<file path="src/rtl/lsu_byte_seq.sv">
// ---------------------------------------------------------------------------
// lsu_byte_seq
//
// Purpose:
//   CPU-side load/store initiator for a byte-organised data memory. A single
//   load or store from the MEM stage is broken into 1, 2 or 4 single-byte
//   accesses on a byte-wide memory port, little-endian (byte k of the word
//   lives at addr+k). Loads return a sign- or zero-extended result together
//   with a one-cycle done pulse.
//
// Ports:
//   clk        - single clock, all state updates on the rising edge
//   rst        - synchronous active-high reset
//   req        - request valid, accepted on an edge where req && ready
//   op         - MIPS opcode (lb/lh/lw/lbu/lhu/sb/sh/sw)
//   addr       - byte address, low ADDR_W bits used
//   wdata      - store data, low bytes used for sb/sh
//   ready      - high only while idle
//   done       - one-cycle completion pulse
//   err        - qualified by done: unsupported op or misaligned access
//   rdata      - load result, holds until the next completed load
//   mem_addr   - byte address to memory
//   mem_wdata  - byte to write
//   mem_we     - byte write enable, memory writes on the rising edge
//   mem_rdata  - combinational read data for mem_addr
// ---------------------------------------------------------------------------
module lsu_byte_seq #(
  parameter int ADDR_W      = 12,
  parameter bit ALIGN_CHECK = 1'b1
) (
  input  logic              clk,
  input  logic              rst,
  input  logic              req,
  input  logic [5:0]        op,
  input  logic [31:0]       addr,
  input  logic [31:0]       wdata,
  output logic              ready,
  output logic              done,
  output logic              err,
  output logic [31:0]       rdata,
  output logic [ADDR_W-1:0] mem_addr,
  output logic [7:0]        mem_wdata,
  output logic              mem_we,
  input  logic [7:0]        mem_rdata
);

  localparam logic [5:0] OP_LB  = 6'b100000;
  localparam logic [5:0] OP_LH  = 6'b100001;
  localparam logic [5:0] OP_LW  = 6'b100011;
  localparam logic [5:0] OP_LBU = 6'b100100;
  localparam logic [5:0] OP_LHU = 6'b100101;
  localparam logic [5:0] OP_SB  = 6'b101000;
  localparam logic [5:0] OP_SH  = 6'b101001;
  localparam logic [5:0] OP_SW  = 6'b101011;

  typedef enum logic [1:0] {
    S_IDLE,
    S_ACCESS,
    S_DONE
  } state_t;

  // Opcode decode helpers shared by the accept path and the access path.
  function automatic logic op_valid(input logic [5:0] o);
    case (o)
      OP_LB, OP_LH, OP_LW, OP_LBU, OP_LHU, OP_SB, OP_SH, OP_SW: op_valid = 1'b1;
      default:                                                  op_valid = 1'b0;
    endcase
  endfunction

  function automatic logic op_store(input logic [5:0] o);
    case (o)
      OP_SB, OP_SH, OP_SW: op_store = 1'b1;
      default:             op_store = 1'b0;
    endcase
  endfunction

  // Index of the last byte of the access: 0 for byte, 1 for half, 3 for word.
  function automatic logic [1:0] op_last(input logic [5:0] o);
    case (o)
      OP_LH, OP_LHU, OP_SH: op_last = 2'd1;
      OP_LW, OP_SW:         op_last = 2'd3;
      default:              op_last = 2'd0;
    endcase
  endfunction

  function automatic logic [31:0] extend(input logic [5:0] o, input logic [31:0] b);
    case (o)
      OP_LB:   extend = {{24{b[7]}}, b[7:0]};
      OP_LH:   extend = {{16{b[15]}}, b[15:0]};
      OP_LBU:  extend = {24'd0, b[7:0]};
      OP_LHU:  extend = {16'd0, b[15:0]};
      default: extend = b;
    endcase
  endfunction

  state_t              state_q, state_d;
  logic [5:0]          op_q, op_d;
  logic [ADDR_W-1:0]   base_q, base_d;
  logic [31:0]         wdata_q, wdata_d;
  logic [1:0]          cnt_q, cnt_d;
  logic [1:0]          last_q, last_d;
  logic [31:0]         ld_buf_q, ld_buf_d;
  logic                ready_q, ready_d;
  logic                done_q, done_d;
  logic                err_q, err_d;
  logic [31:0]         rdata_q, rdata_d;
  logic [ADDR_W-1:0]   mem_addr_q, mem_addr_d;
  logic [7:0]          mem_wdata_q, mem_wdata_d;
  logic                mem_we_q, mem_we_d;

  logic                in_valid;
  logic                in_store;
  logic [1:0]          in_last;
  logic                misaligned;
  logic [1:0]          cnt_inc;
  logic                unused_addr_hi;

  // Address bits above the memory width have no meaning here.
  assign unused_addr_hi = ^addr[31:ADDR_W];

  assign in_valid   = op_valid(op);
  assign in_store   = op_store(op);
  assign in_last    = op_last(op);
  assign misaligned = ALIGN_CHECK &&
                      (((in_last == 2'd1) && addr[0]) ||
                       ((in_last == 2'd3) && (addr[1:0] != 2'b00)));
  assign cnt_inc    = cnt_q + 2'd1;

  // Next-state logic. Memory-port outputs are registered, so each cycle
  // prepares the address/data/enable for the byte the next cycle will drive;
  // the first byte is therefore set up while accepting the request.
  always_comb begin
    state_d     = state_q;
    op_d        = op_q;
    base_d      = base_q;
    wdata_d     = wdata_q;
    cnt_d       = cnt_q;
    last_d      = last_q;
    ld_buf_d    = ld_buf_q;
    ready_d     = ready_q;
    done_d      = 1'b0;
    err_d       = 1'b0;
    rdata_d     = rdata_q;
    mem_addr_d  = mem_addr_q;
    mem_wdata_d = mem_wdata_q;
    mem_we_d    = 1'b0;

    case (state_q)
      S_IDLE: begin
        if (req && ready_q) begin
          op_d    = op;
          base_d  = addr[ADDR_W-1:0];
          wdata_d = wdata;
          cnt_d   = 2'd0;
          last_d  = in_last;
          ready_d = 1'b0;
          if (!in_valid || misaligned) begin
            // Rejected requests never touch the memory port.
            state_d = S_DONE;
            done_d  = 1'b1;
            err_d   = 1'b1;
          end else begin
            state_d     = S_ACCESS;
            mem_addr_d  = addr[ADDR_W-1:0];
            mem_wdata_d = wdata[7:0];
            mem_we_d    = in_store;
          end
        end
      end

      S_ACCESS: begin
        if (!op_store(op_q)) begin
          ld_buf_d[{cnt_q, 3'b000} +: 8] = mem_rdata;
        end
        if (cnt_q == last_q) begin
          // The final byte is merged from the live read data so the
          // extended result is ready in the done cycle.
          state_d = S_DONE;
          done_d  = 1'b1;
          if (!op_store(op_q)) begin
            rdata_d = extend(op_q, ld_buf_d);
          end
        end else begin
          cnt_d       = cnt_inc;
          mem_addr_d  = base_q + ADDR_W'(cnt_inc);
          mem_wdata_d = wdata_q[{cnt_inc, 3'b000} +: 8];
          mem_we_d    = op_store(op_q);
        end
      end

      S_DONE: begin
        state_d = S_IDLE;
        ready_d = 1'b1;
      end

      default: begin
        state_d = S_IDLE;
        ready_d = 1'b1;
      end
    endcase
  end

  always_ff @(posedge clk) begin
    if (rst) begin
      state_q     <= S_IDLE;
      op_q        <= 6'd0;
      base_q      <= '0;
      wdata_q     <= 32'd0;
      cnt_q       <= 2'd0;
      last_q      <= 2'd0;
      ld_buf_q    <= 32'd0;
      ready_q     <= 1'b1;
      done_q      <= 1'b0;
      err_q       <= 1'b0;
      rdata_q     <= 32'd0;
      mem_addr_q  <= '0;
      mem_wdata_q <= 8'd0;
      mem_we_q    <= 1'b0;
    end else begin
      state_q     <= state_d;
      op_q        <= op_d;
      base_q      <= base_d;
      wdata_q     <= wdata_d;
      cnt_q       <= cnt_d;
      last_q      <= last_d;
      ld_buf_q    <= ld_buf_d;
      ready_q     <= ready_d;
      done_q      <= done_d;
      err_q       <= err_d;
      rdata_q     <= rdata_d;
      mem_addr_q  <= mem_addr_d;
      mem_wdata_q <= mem_wdata_d;
      mem_we_q    <= mem_we_d;
    end
  end

  assign ready     = ready_q;
  assign done      = done_q;
  assign err       = err_q;
  assign rdata     = rdata_q;
  assign mem_addr  = mem_addr_q;
  assign mem_wdata = mem_wdata_q;
  assign mem_we    = mem_we_q;

endmodule

</file>
<file path="config.mk">
export PLATFORM = ihp-sg13g2
export DESIGN_NAME = lsu_byte_seq
export DESIGN_NICKNAME = d
export VERILOG_FILES = /design/src/rtl/lsu_byte_seq.sv
export SDC_FILE = /design/constraint.sdc
export NUM_CORES = 1
export LEC_CHECK = 0
export BUFFER_PORTS_ARGS = -buffer_cell sg13g2_buf_4
export CORE_MARGIN = 20
export CORE_UTILIZATION = 45
export CTS_CLUSTER_DIAMETER = 40
export DETAILED_ROUTE_END_ITERATION = 16
export PLACE_DENSITY = 0.67
export SLEW_MARGIN = 0
export SYNTH_ARGS = -nofsm -noshare
export SYNTH_HDL_FRONTEND = slang
export SYNTH_SLANG_ARGS = --single-unit
</file>
<file path="constraint.sdc">
create_clock -name clk -period 1.5 [get_ports clk]
set_clock_uncertainty 0.2 [all_clocks]
set_input_delay 0.075 -clock clk [delete_from_list [all_inputs] [get_ports clk]]
set_output_delay 0.075 -clock clk [all_outputs]
set_load 0.02 [all_outputs]
</file>
---- Word-level counts from Yosys, hierarchy flattened ----
Index checks and enable logic that the tools add are counted.
storage, ports and cells
  flip-flop bits (word level) ............. 144
  input bits .............................. 81
  word-level logic and storage cells ...... 102
operators by class
  $add $sub $neg .......................... 3
  equality and inequality tests ........... 23
  shifts and indexed selects .............. 3
  multiplexer cells ....................... 35
  bitwise operators ....................... 3
  reduce and logical (&&, ||, !) cells .... 21
operators by type and width
  operator                count
  $pmux 32 s4             1
  $eq 6x6->1 const B      15
  $mux 12                 3
  $bwmux 32               1
  $mux 32                 1
  $shift 8x7->32 const A  1
  $shiftx 32x6->8         1
  $shiftx 8x7->32         1
  $mux 8                  3
  $pmux 12 s2             1
  $pmux 8 s2              1
  $mux 1                  13
  $add 12x2->12           1
  $pmux 2 s2              3
  $mux 2                  5
  $reduce_or 3->1         3
  $ne 2x2->1 const B      4
  $reduce_or 8->1         1
  $neg 5->7               1
  $pmux 1 s2              3
  $reduce_and 2->1        3
  $reduce_and 3->1        2
  $eq 2x1->1 const B      2
  $reduce_and 4->1        1
  other kinds (10)        17

---- Logic depth before layout (Yosys ltp) ----
Gate-level depths: netlist (run 1).
  depth in word-level cells ............... 10
  mapped depth ............................ 9
  depth with buffers taken out ............ 6

---- Least setup slack after synthesis (run 1) ----
Ideal clock, no wire load.
  path type ............................... register to register
  start point ............................. reg op_q[4]
  end point ............................... reg rdata_q[22] (netlist: rdata[22])
  arrival ................................. 1.218 ns
  data required time ...................... 1.162 ns
  path slack .............................. -0.056 ns
  stages on the path, launching flop included .. 9
  buffers on the path ..................... 2
  clock period less this slack ............ 1.556 ns
  cell sequence ........................... dfrbpq_1 nand2b_2 nor4_2 nor2_1 buf_4 mux2_1 a21oi_2 buf_8 a221oi_1
between the ends
  cells in the longest elaborated chain, start to end .. 7
  elaborated cells on any way between the ends .. 16
  those cells by class .................... 7 x eq/ne; 6 x mux; 1 x bitwise; 2 x reduce/logical
ends and longest elaborated chain
  what                                                             RTL line  source
  from (decl)                                                      97        logic [5:0] op_q, op_d;
  from (signal assigned)                                           221       op_q <= op_d;
  parallel branches: the longest is 7 deep, another holds $mux 32  --
  to (signal assigned)                                             230       rdata_q <= rdata_d;
  to (decl)                                                        106       logic [31:0] rdata_q, rdata_d;
Parallel ways; which one is timed is not known. The select of a mux whose other input is x is not followed.
A chain may end at the register's enable or synchronous reset.

---- Final worst setup path (run 1) ----
  start point ............................. reg op_q[4]
  end point ............................... reg rdata_q[5] (netlist: rdata[5])
between the ends
  cells in the longest elaborated chain, start to end .. 7
  elaborated cells on any way between the ends .. 12
  those cells by class .................... 3 x eq/ne; 6 x mux; 1 x bitwise; 2 x reduce/logical
ends and longest elaborated chain
  what                                                             RTL line  source
  $eq 6x6->1                                                       71        case (o)
  $reduce_or 3->1 (*)                                              71
  $mux 1 (*)                                                       71
  parallel branches: the longest is 4 deep, another holds $mux 32  --
Mark *: on every way between the ends. The select of a mux whose other input is x is not followed.

==> results of run 1 <==
[path summary, 6_finish.rpt]
kind / start / endpoint / slack, ns / cells after the start
max: op_q[4] / rdata[5] / 0.03 / 9
min: rst / base_q[9] / 0.04 / 3
max reg2reg: op_q[4] / rdata[5] / 0.03 / 9
min reg2reg: op_q[4] / op_q[4] / 0.10 / 2
[state kept, by name, summed over array words and instances (netlist names), 2 cells and up]
signal,flops
ld_buf_q,32
rdata,32
wdata_q,32
base_q,12
mem_addr,12
mem_wdata,8
op_q,6
cnt_q,2
last_q,2
state_q,2
[cells in the mapped netlist]
cell and instances:
sg13g2_nor4_1 2, sg13g2_mux2_1 48, sg13g2_nand3_1 7, sg13g2_a22oi_1 1, sg13g2_buf_4 1, sg13g2_or3_1 5
sg13g2_and3_1 2, sg13g2_and2_1 4, sg13g2_a21oi_1 107, sg13g2_buf_2 7, sg13g2_a21o_1 1, sg13g2_nand3b_1 6
sg13g2_a21oi_2 1, sg13g2_or2_1 4, sg13g2_nor2_2 1, sg13g2_xnor2_1 12, sg13g2_mux4_1 8, sg13g2_buf_8 1
sg13g2_nand2_1 153, sg13g2_o21ai_1 38, sg13g2_nor2b_1 14, sg13g2_nor4_2 1, sg13g2_buf_1 62, sg13g2_nand2b_1 11
sg13g2_a221oi_1 28, sg13g2_tiehi 1, sg13g2_inv_1 30, sg13g2_nor2_1 59, sg13g2_and4_1 1, sg13g2_dfrbpq_1 144
sg13g2_nand2b_2 1, sg13g2_nand4_1 4, sg13g2_nor3_1 26, sg13g2_xor2_1 1
[area by class of cell]
cell class	count	share of cell area (%)
clock buffers	49	7.74
clock inverters	16	0.448
inverters	30	0.840
multi-input cells	546	29.1
flip-flops and latches	144	36.3
tie cells	144	5.38
repair buffers	305	20.2
[per-stage QoR]
| stage | cell area, µm² | power (mW) | setup WS (ns) | hold slack [ns] | setup TNS (ns) |
|---|---|---|---|---|---|
| floorplan | 14400 | 5.99 | -0.0358 | -0.0192 | -0.358 |
| global placement | 16500 | 6.35 | -0.0476 | 0.0403 | -1.02 |
| detailed placement | 16500 | 6.37 | -0.0939 | 0.0476 | -2.65 |
| CTS | 19100 | 11.0 | 0.00205 | 0.0203 | 0 |
| global route | 19400 | 11.4 | -0.0528 | 0.0245 | -0.848 |
| finish | 19400 | 11.0 | 0.0264 | 0.0449 | 0 |
[worst max-delay path, stage by stage, from the launching register on]
cell             delay [ns]
sg13g2_dfrbpq_1        0.17
sg13g2_nand2b_2        0.11
sg13g2_nor4_2          0.20
sg13g2_buf_2           0.15
sg13g2_buf_8           0.08
sg13g2_nand2b_1        0.09
sg13g2_buf_8           0.10
sg13g2_mux2_1          0.17
sg13g2_nor2_2          0.05
sg13g2_nor3_1          0.03
[cells by family after synthesis]
logic type	count (synthesis)	share of synthesized area [%]
compound gates	176	13.2
buf+inv	101	5.36
mux	56	8.82
xor+xnor	13	1.42
flops	144	52.9
other cells	1	0.0544
simple gates	301	18.2
[timing repair]
action | 4_1_cts | 5_1_grt
setup endpoints to repair | 58 | 85
gates resized for setup | 7 | 47
endpoints found under the hold margin | 143 | 0
setup buffers | 3 | 15
hold buffers | 60 | 0
pin swaps | 3 | 23
[routing by layer]
layer | track usage (%) | up-vias | part of all wire, %
Metal4 | 0.0888 | 0 | 2.4
Metal5 | 0 | - | 0
Metal2 | 20.6 | 2910 | 53
Metal1 | - | 3556 | -
Metal3 | 13.5 | 89 | 44
[power breakdown]
group / internal (mW) / switching [mW]
Combinational: 0.463 / 0.469
Clock: 3.19 / 1.37
Sequential: 5.45 / 0.0723
Total: 9.10 / 1.91
==> impl_metrics.xml, run 1 <==
<?xml version="1.0" encoding="UTF-8"?>
<metrics>
  <group name="sta">
    <metric name="finalHoldViolCount" unit="">0</metric>
    <metric name="max_freq" unit="MHz">679</metric>
    <metric name="slew-limit-headroom" unit="%">90.1</metric>
    <metric name="slew_viol_final" unit="">0</metric>
    <metric name="final_period_minus_worst_setup_slack" unit="ns">1.47</metric>
    <metric name="actual_transition_at_the_worst_max_transition_pin" unit="ns">0.249</metric>
    <metric name="setup_viol_count_final" unit="">0</metric>
    <metric name="drv_fanout" unit="">1</metric>
    <metric name="rsz0062_at_grt" unit="">true</metric>
    <metric name="timing.final.crit_share" unit="%">98.2</metric>
  </group>
  <group name="logic_synthesis">
    <metric name="post_synth_instance_area" unit="µm²">13300</metric>
    <metric name="yosysSeqAreaShare" unit="%">52.9</metric>
    <metric name="ys_seq_elements" unit="">144</metric>
    <metric name="synth_top_cell_by_area" unit="">sg13g2_dfrbpq_1</metric>
    <metric name="post_synth.cell_area_avg" unit="µm²">16.8</metric>
    <metric name="synthTopCellsByArea" unit="">sg13g2_dfrbpq_1, sg13g2_nand2_1, sg13g2_a21oi_1, sg13g2_mux2_1, sg13g2_buf_1</metric>
    <metric name="syn-instance-count" unit="">792</metric>
    <metric name="synth_top_cell_area_share" unit="%">52.9</metric>
    <metric name="synthesis.yosys.warnings" unit="">1</metric>
    <metric name="post_synth_num_cell_types" unit="">34</metric>
  </group>
  <group name="global_route">
    <metric name="antenna_found_initial" unit="">0</metric>
    <metric name="grt_max_degree" unit="">17</metric>
    <metric name="via_count_of_the_first_global_routing_pass" unit="">6813</metric>
    <metric name="wire_length_of_the_first_global_routing_pass" unit="µm">44100</metric>
    <metric name="globalRouteTotalUtil" unit="%">8.35</metric>
    <metric name="grt_remaining_overflow" unit="">0</metric>
  </group>
  <group name="worst_setup_path">
    <metric name="timing.critical_path.to_type" unit="">flip-flop</metric>
    <metric name="critical_path_class" unit="">flip-flop to flip-flop</metric>
    <metric name="critPathArrivalTime" unit="ns">1.52</metric>
    <metric name="worst_setup_path_start_kind" unit="">flip-flop</metric>
    <metric name="crit_path_max_fanout" unit="">8</metric>
    <metric name="required_time_of_the_critical_path" unit="ns">1.55</metric>
  </group>
  <group name="route">
    <metric name="wl_per_cell" unit="µm">22.9</metric>
    <metric name="drt_pass1_iterations" unit="">4</metric>
    <metric name="metal4_length" unit="µm">683</metric>
    <metric name="ant_nets" unit="">0</metric>
    <metric name="first_iter_violations" unit="">322</metric>
    <metric name="via_count" unit="">6555</metric>
    <metric name="metal3_wirelength" unit="µm">12500</metric>
    <metric name="drcViolationCount" unit="">0</metric>
    <metric name="route.layer.metal2.wl" unit="µm">15100</metric>
    <metric name="routed_wirelength" unit="µm">28200</metric>
    <metric name="vias_per_cell" unit="">5.31</metric>
  </group>
  <group name="layout">
    <metric name="instances_no_fill" unit="">1234</metric>
    <metric name="synthToLayoutAreaGrowth" unit="%">45.8</metric>
    <metric name="mostFrequentLayoutCell" unit="">sg13g2_nand2_1</metric>
    <metric name="multi_input_area" unit="µm²">5650</metric>
    <metric name="sequential_cell_area" unit="µm²">7060</metric>
    <metric name="layout.cells.most_common_list" unit="">sg13g2_nand2_1, sg13g2_tiehi, sg13g2_dfrbpq_1, sg13g2_buf_4, sg13g2_a21oi_1</metric>
    <metric name="num-fill-cells" unit="">1352</metric>
    <metric name="post_route_cells_drive_above_1_share" unit="%">19.3</metric>
    <metric name="final_net_count" unit="">1301</metric>
    <metric name="antennaDiodeCount" unit="">0</metric>
    <metric name="final_core_util" unit="%">68.0</metric>
  </group>
  <group name="place">
    <metric name="dp_cells" unit="">1093</metric>
    <metric name="port-buffer-count" unit="">116</metric>
    <metric name="gp_congestion" unit="">0.526</metric>
    <metric name="dp_hpwl" unit="µm">21000</metric>
  </group>
  <group name="power_and_ir_drop">
    <metric name="leakage" unit="nW">721</metric>
    <metric name="worst_ir_drop_vdd" unit="µV">16700</metric>
    <metric name="cellPowerDensity" unit="nW/µm²">566</metric>
  </group>
  <group name="run_status">
    <metric name="failed_checks" unit="">fanout limit</metric>
    <metric name="run_status" unit="">finished, violations left</metric>
  </group>
  <group name="clock_network">
    <metric name="cts_sinks" unit="">144</metric>
    <metric name="cts_htree_levels" unit="">5</metric>
    <metric name="clock_latency_on_the_worst_skew_pair" unit="ns">0.37</metric>
    <metric name="cts_root_buffer" unit="">sg13g2_buf_8</metric>
    <metric name="cts-root-to-sink-buffers" unit="">3</metric>
    <metric name="tritoncts_clock_tree" unit="">done</metric>
    <metric name="tritoncts.num_buffers" unit="">49</metric>
    <metric name="path_clk_slew" unit="ns">0.02</metric>
  </group>
  <group name="floorplanning">
    <metric name="row_count" unit="">44</metric>
    <metric name="initial_utilization" unit="%">46.6</metric>
    <metric name="design.core.area" unit="µm²">28600</metric>
    <metric name="chipHeight" unit="µm">212</metric>
    <metric name="tapCellCount" unit="">0</metric>
    <metric name="ios" unit="">137</metric>
    <metric name="die_w" unit="µm">212</metric>
    <metric name="design.die.area" unit="µm²">45000</metric>
  </group>
  <group name="worst_hold_path">
    <metric name="timing.hold.worst.class" unit="">input port to flip-flop</metric>
  </group>
  <group name="job">
    <metric name="drv_cap" unit="">0</metric>
  </group>
</metrics>
(Power assumes the default switching activity.)
==> inputs of run 2 (changes only) <==
--- a/config.mk
+++ b/config.mk
@@ -10,7 +10,7 @@
 export CORE_UTILIZATION = 45
 export CTS_CLUSTER_DIAMETER = 40
 export DETAILED_ROUTE_END_ITERATION = 16
-export PLACE_DENSITY = 0.67
+export PLACE_DENSITY_LB_ADDON = 0.05
 export SLEW_MARGIN = 0
 export SYNTH_ARGS = -nofsm -noshare
 export SYNTH_HDL_FRONTEND = slang
==> constraint.sdc (replaced) <==
create_clock -name clk -period 1.5 [get_ports clk]
set_clock_uncertainty 0.2 [all_clocks]
set_input_delay 0.3 -clock clk [delete_from_list [all_inputs] [get_ports clk]]
set_output_delay 0.3 -clock clk [all_outputs]
set_load 0.02 [all_outputs]
==> run 2 against run 1 <==
  * The flow still finishes with violations (fanout limit)
  * Cell count rose by 0.65%
  * Die area did not move
  * Combinational power rose by 1%
  * Register-to-register slack improved by 0.03 ns
  * Hold slack got worse by 0.015 ns
  * Critical path depth fell by 1
  * Worst setup slack improved by 0.031 ns
  * Critical path type unchanged
==> impl_metrics.xml, run 2 (same netlist as run 1, synthesis figures left out) <==
<?xml version="1.0" encoding="UTF-8"?>
<metrics>
  <group name="worst_setup_path">
    <metric name="worst_path_dominant_cell_family" unit="">simple AND/OR/NAND/NOR gates</metric>
    <metric name="critPathArrivalTime" unit="ns">1.47</metric>
    <metric name="timing.rr.start" unit="">op_q[4]</metric>
    <metric name="crit_path_max_fanout" unit="">8</metric>
    <metric name="reg2regPathDepth" unit="">8</metric>
    <metric name="endpoint_of_the_worst_slack_reg_to_reg_timing_path" unit="">rdata[23]</metric>
    <metric name="cp_cell_sequence" unit="">nand2b_2 -&gt; nor4_2 -&gt; buf_4 -&gt; nor2_2 -&gt; buf_2 -&gt; mux2_1 -&gt; a21oi_1 -&gt; a221oi_1</metric>
    <metric name="timing.critical_path.to_type" unit="">flip-flop</metric>
    <metric name="worst_setup_path_start_kind" unit="">flip-flop</metric>
    <metric name="slowest_stage" unit="">sg13g2_dfrbpq_1</metric>
    <metric name="required_time_of_the_critical_path" unit="ns">1.52</metric>
    <metric name="max_stage_delay" unit="ns">0.17</metric>
    <metric name="critical_path_class" unit="">flip-flop to flip-flop</metric>
    <metric name="cp_num_buf_inv" unit="">2</metric>
    <metric name="timing.reg2reg.setup_slack" unit="ns">0.06</metric>
  </group>
  <group name="clock_network">
    <metric name="cts_htree_levels" unit="">5</metric>
    <metric name="tritoncts.num_buffers" unit="">49</metric>
    <metric name="path_clk_slew" unit="ns">0.03</metric>
    <metric name="cts_root_buffer" unit="">sg13g2_buf_8</metric>
    <metric name="tritoncts_clock_tree" unit="">done</metric>
    <metric name="clock_latency_on_the_worst_skew_pair" unit="ns">0.37</metric>
    <metric name="cts_sinks" unit="">144</metric>
    <metric name="cts-root-to-sink-buffers" unit="">3</metric>
  </group>
  <group name="power_and_ir_drop">
    <metric name="net-switching-power" unit="mW">1.91</metric>
    <metric name="cellPowerDensity" unit="nW/µm²">566</metric>
    <metric name="power_frac_comb" unit="%">8.5</metric>
    <metric name="cellInternalPower" unit="mW">9.11</metric>
    <metric name="leakage" unit="nW">720</metric>
    <metric name="pwr-share-clk" unit="%">41.4</metric>
    <metric name="worst_ir_drop_vdd" unit="µV">49700</metric>
    <metric name="switching_share" unit="%">17.4</metric>
    <metric name="total_power" unit="mW">11.0</metric>
    <metric name="power_frac_seq" unit="%">50.1</metric>
  </group>
  <group name="place">
    <metric name="detailedPlace.worstSlack" unit="ns">-0.194</metric>
    <metric name="dp_cells" unit="">1111</metric>
    <metric name="port-buffer-count" unit="">116</metric>
    <metric name="placed_inst_area" unit="µm²">16700</metric>
    <metric name="gp_congestion" unit="">0.542</metric>
    <metric name="dp_hpwl" unit="µm">21300</metric>
  </group>
  <group name="route">
    <metric name="drcViolationCount" unit="">0</metric>
    <metric name="wl_per_cell" unit="µm">22.4</metric>
    <metric name="routed_wirelength" unit="µm">27800</metric>
    <metric name="vias_per_cell" unit="">5.19</metric>
    <metric name="drt_pass1_iterations" unit="">4</metric>
    <metric name="ant_nets" unit="">0</metric>
    <metric name="via_count" unit="">6448</metric>
    <metric name="first_iter_violations" unit="">259</metric>
  </group>
  <group name="global_route">
    <metric name="wire_length_of_the_first_global_routing_pass" unit="µm">43800</metric>
    <metric name="globalRouteTotalUtil" unit="%">8.36</metric>
    <metric name="antenna_found_initial" unit="">0</metric>
    <metric name="grt_remaining_overflow" unit="">0</metric>
    <metric name="via_count_of_the_first_global_routing_pass" unit="">6865</metric>
    <metric name="grt_max_degree" unit="">17</metric>
  </group>
  <group name="layout">
    <metric name="fin_area" unit="µm²">19500</metric>
    <metric name="instances_no_fill" unit="">1242</metric>
    <metric name="post_route_cells_drive_above_1_share" unit="%">18.8</metric>
    <metric name="antennaDiodeCount" unit="">0</metric>
    <metric name="mostFrequentLayoutCell" unit="">sg13g2_nand2_1</metric>
    <metric name="synthToLayoutAreaGrowth" unit="%">46.0</metric>
    <metric name="final_net_count" unit="">1309</metric>
    <metric name="layout.cells.most_common_list" unit="">sg13g2_nand2_1, sg13g2_tiehi, sg13g2_dfrbpq_1, sg13g2_buf_4, sg13g2_a21oi_1</metric>
  </group>
  <group name="floorplanning">
    <metric name="row_count" unit="">44</metric>
    <metric name="design.die.area" unit="µm²">45000</metric>
    <metric name="ios" unit="">137</metric>
    <metric name="design.core.area" unit="µm²">28600</metric>
    <metric name="chipHeight" unit="µm">212</metric>
    <metric name="initial_utilization" unit="%">46.6</metric>
    <metric name="tapCellCount" unit="">0</metric>
    <metric name="die_w" unit="µm">212</metric>
  </group>
  <group name="worst_hold_path">
    <metric name="worst_hold_path.endpoint" unit="">op_q[2]</metric>
    <metric name="whs_path_depth" unit="">4</metric>
    <metric name="hold_path.startpoint" unit="">op[2]</metric>
    <metric name="timing.hold.worst.class" unit="">input port to flip-flop</metric>
  </group>
  <group name="sta">
    <metric name="rsz0062_at_grt" unit="">true</metric>
    <metric name="drv_fanout" unit="">1</metric>
    <metric name="slew_viol_final" unit="">0</metric>
    <metric name="actual_transition_at_the_worst_max_transition_pin" unit="ns">0.214</metric>
    <metric name="timing.final.crit_share" unit="%">96.2</metric>
    <metric name="setup_viol_count_final" unit="">0</metric>
    <metric name="max_freq" unit="MHz">693</metric>
    <metric name="finalHoldViolCount" unit="">0</metric>
    <metric name="slew-limit-headroom" unit="%">91.5</metric>
    <metric name="post-route-worst-setup-slack" unit="ns">0.0569</metric>
    <metric name="hold-worst-slack" unit="ns">0.0299</metric>
    <metric name="final_period_minus_worst_setup_slack" unit="ns">1.44</metric>
  </group>
  <group name="run_status">
    <metric name="failed_checks" unit="">fanout limit</metric>
    <metric name="run_status" unit="">finished, violations left</metric>
  </group>
  <group name="job">
    <metric name="drv_cap" unit="">0</metric>
  </group>
</metrics>
==> run 2: worst max path at each step <==
stage                     startpoint      endpoint  slack (ns)  cells after the start
after floorplan              op_q[4]     rdata[22]       -0.04                      8
after global placement       addr[1]  mem_wdata[2]       -0.12                      8
after detailed placement     addr[1]  mem_wdata[2]       -0.19                      8
after CTS                    op_q[1]  ld_buf_q[15]       0.007                      8
after global routing        cnt_q[1]     rdata[25]      -0.006                      7
final                        op_q[4]     rdata[23]        0.06                      8
==> run 2: metal layers <==
metal | wire length [µm] | GRT usage (%)
Metal2 | 15800 | 21.5
Metal3 | 11700 | 12.9
Metal5 | 0 | 0
Metal4 | 325 | 0
==> run 2: metrics by stage <==
| step | util, % | TNS, ns |
|---|---|---|
| finish | 68.1 | 0 |
| global route | 68.1 | -0.0207 |
| CTS | 67.5 | 0 |
| detailed placement | 58.5 | -3.19 |
| global placement | 58.5 | -2.10 |
| floorplan | - | -0.376 |
==> run 2: layout make-up <==
cell class	count	area [µm²]
clock inverters	16	87.1
flip-flops and latches	144	7060
fillers	1366	9110
multi-input cells	546	5640
tie cells	144	1050
repair buffers	313	3970
inverters	30	163
clock buffers	49	1500
==> run 2: repair_timing <==
action	in CTS	in global routing
hold buffers	58	0
setup buffers	1	7
resized for setup	5	25
hold endpoints to repair	80	0
setup endpoints to repair	61	68
pin swaps	0	18
==> run 2: tightest hold or removal path, cell delays in order <==
cell,delay (ns)
sg13g2_buf_4,0.07
sg13g2_buf_1,0.09
sg13g2_nand2_1,0.05
sg13g2_a21oi_1,0.05
==> run 2: power groups by stage <==
| stage | logic [mW] | registers [mW] | clock network [mW] |
|---|---|---|---|
| 2_1_floorplan | 0.408 | 5.58 | 0 |
| 3_3_place_gp | 0.824 | 5.56 | 0 |
| 3_5_place_dp | 0.830 | 5.56 | 0 |
| 4_1_cts | 0.931 | 5.52 | 4.62 |
| 5_1_grt | 1.04 | 5.53 | 4.82 |
| 6_report | 0.942 | 5.52 | 4.56 |
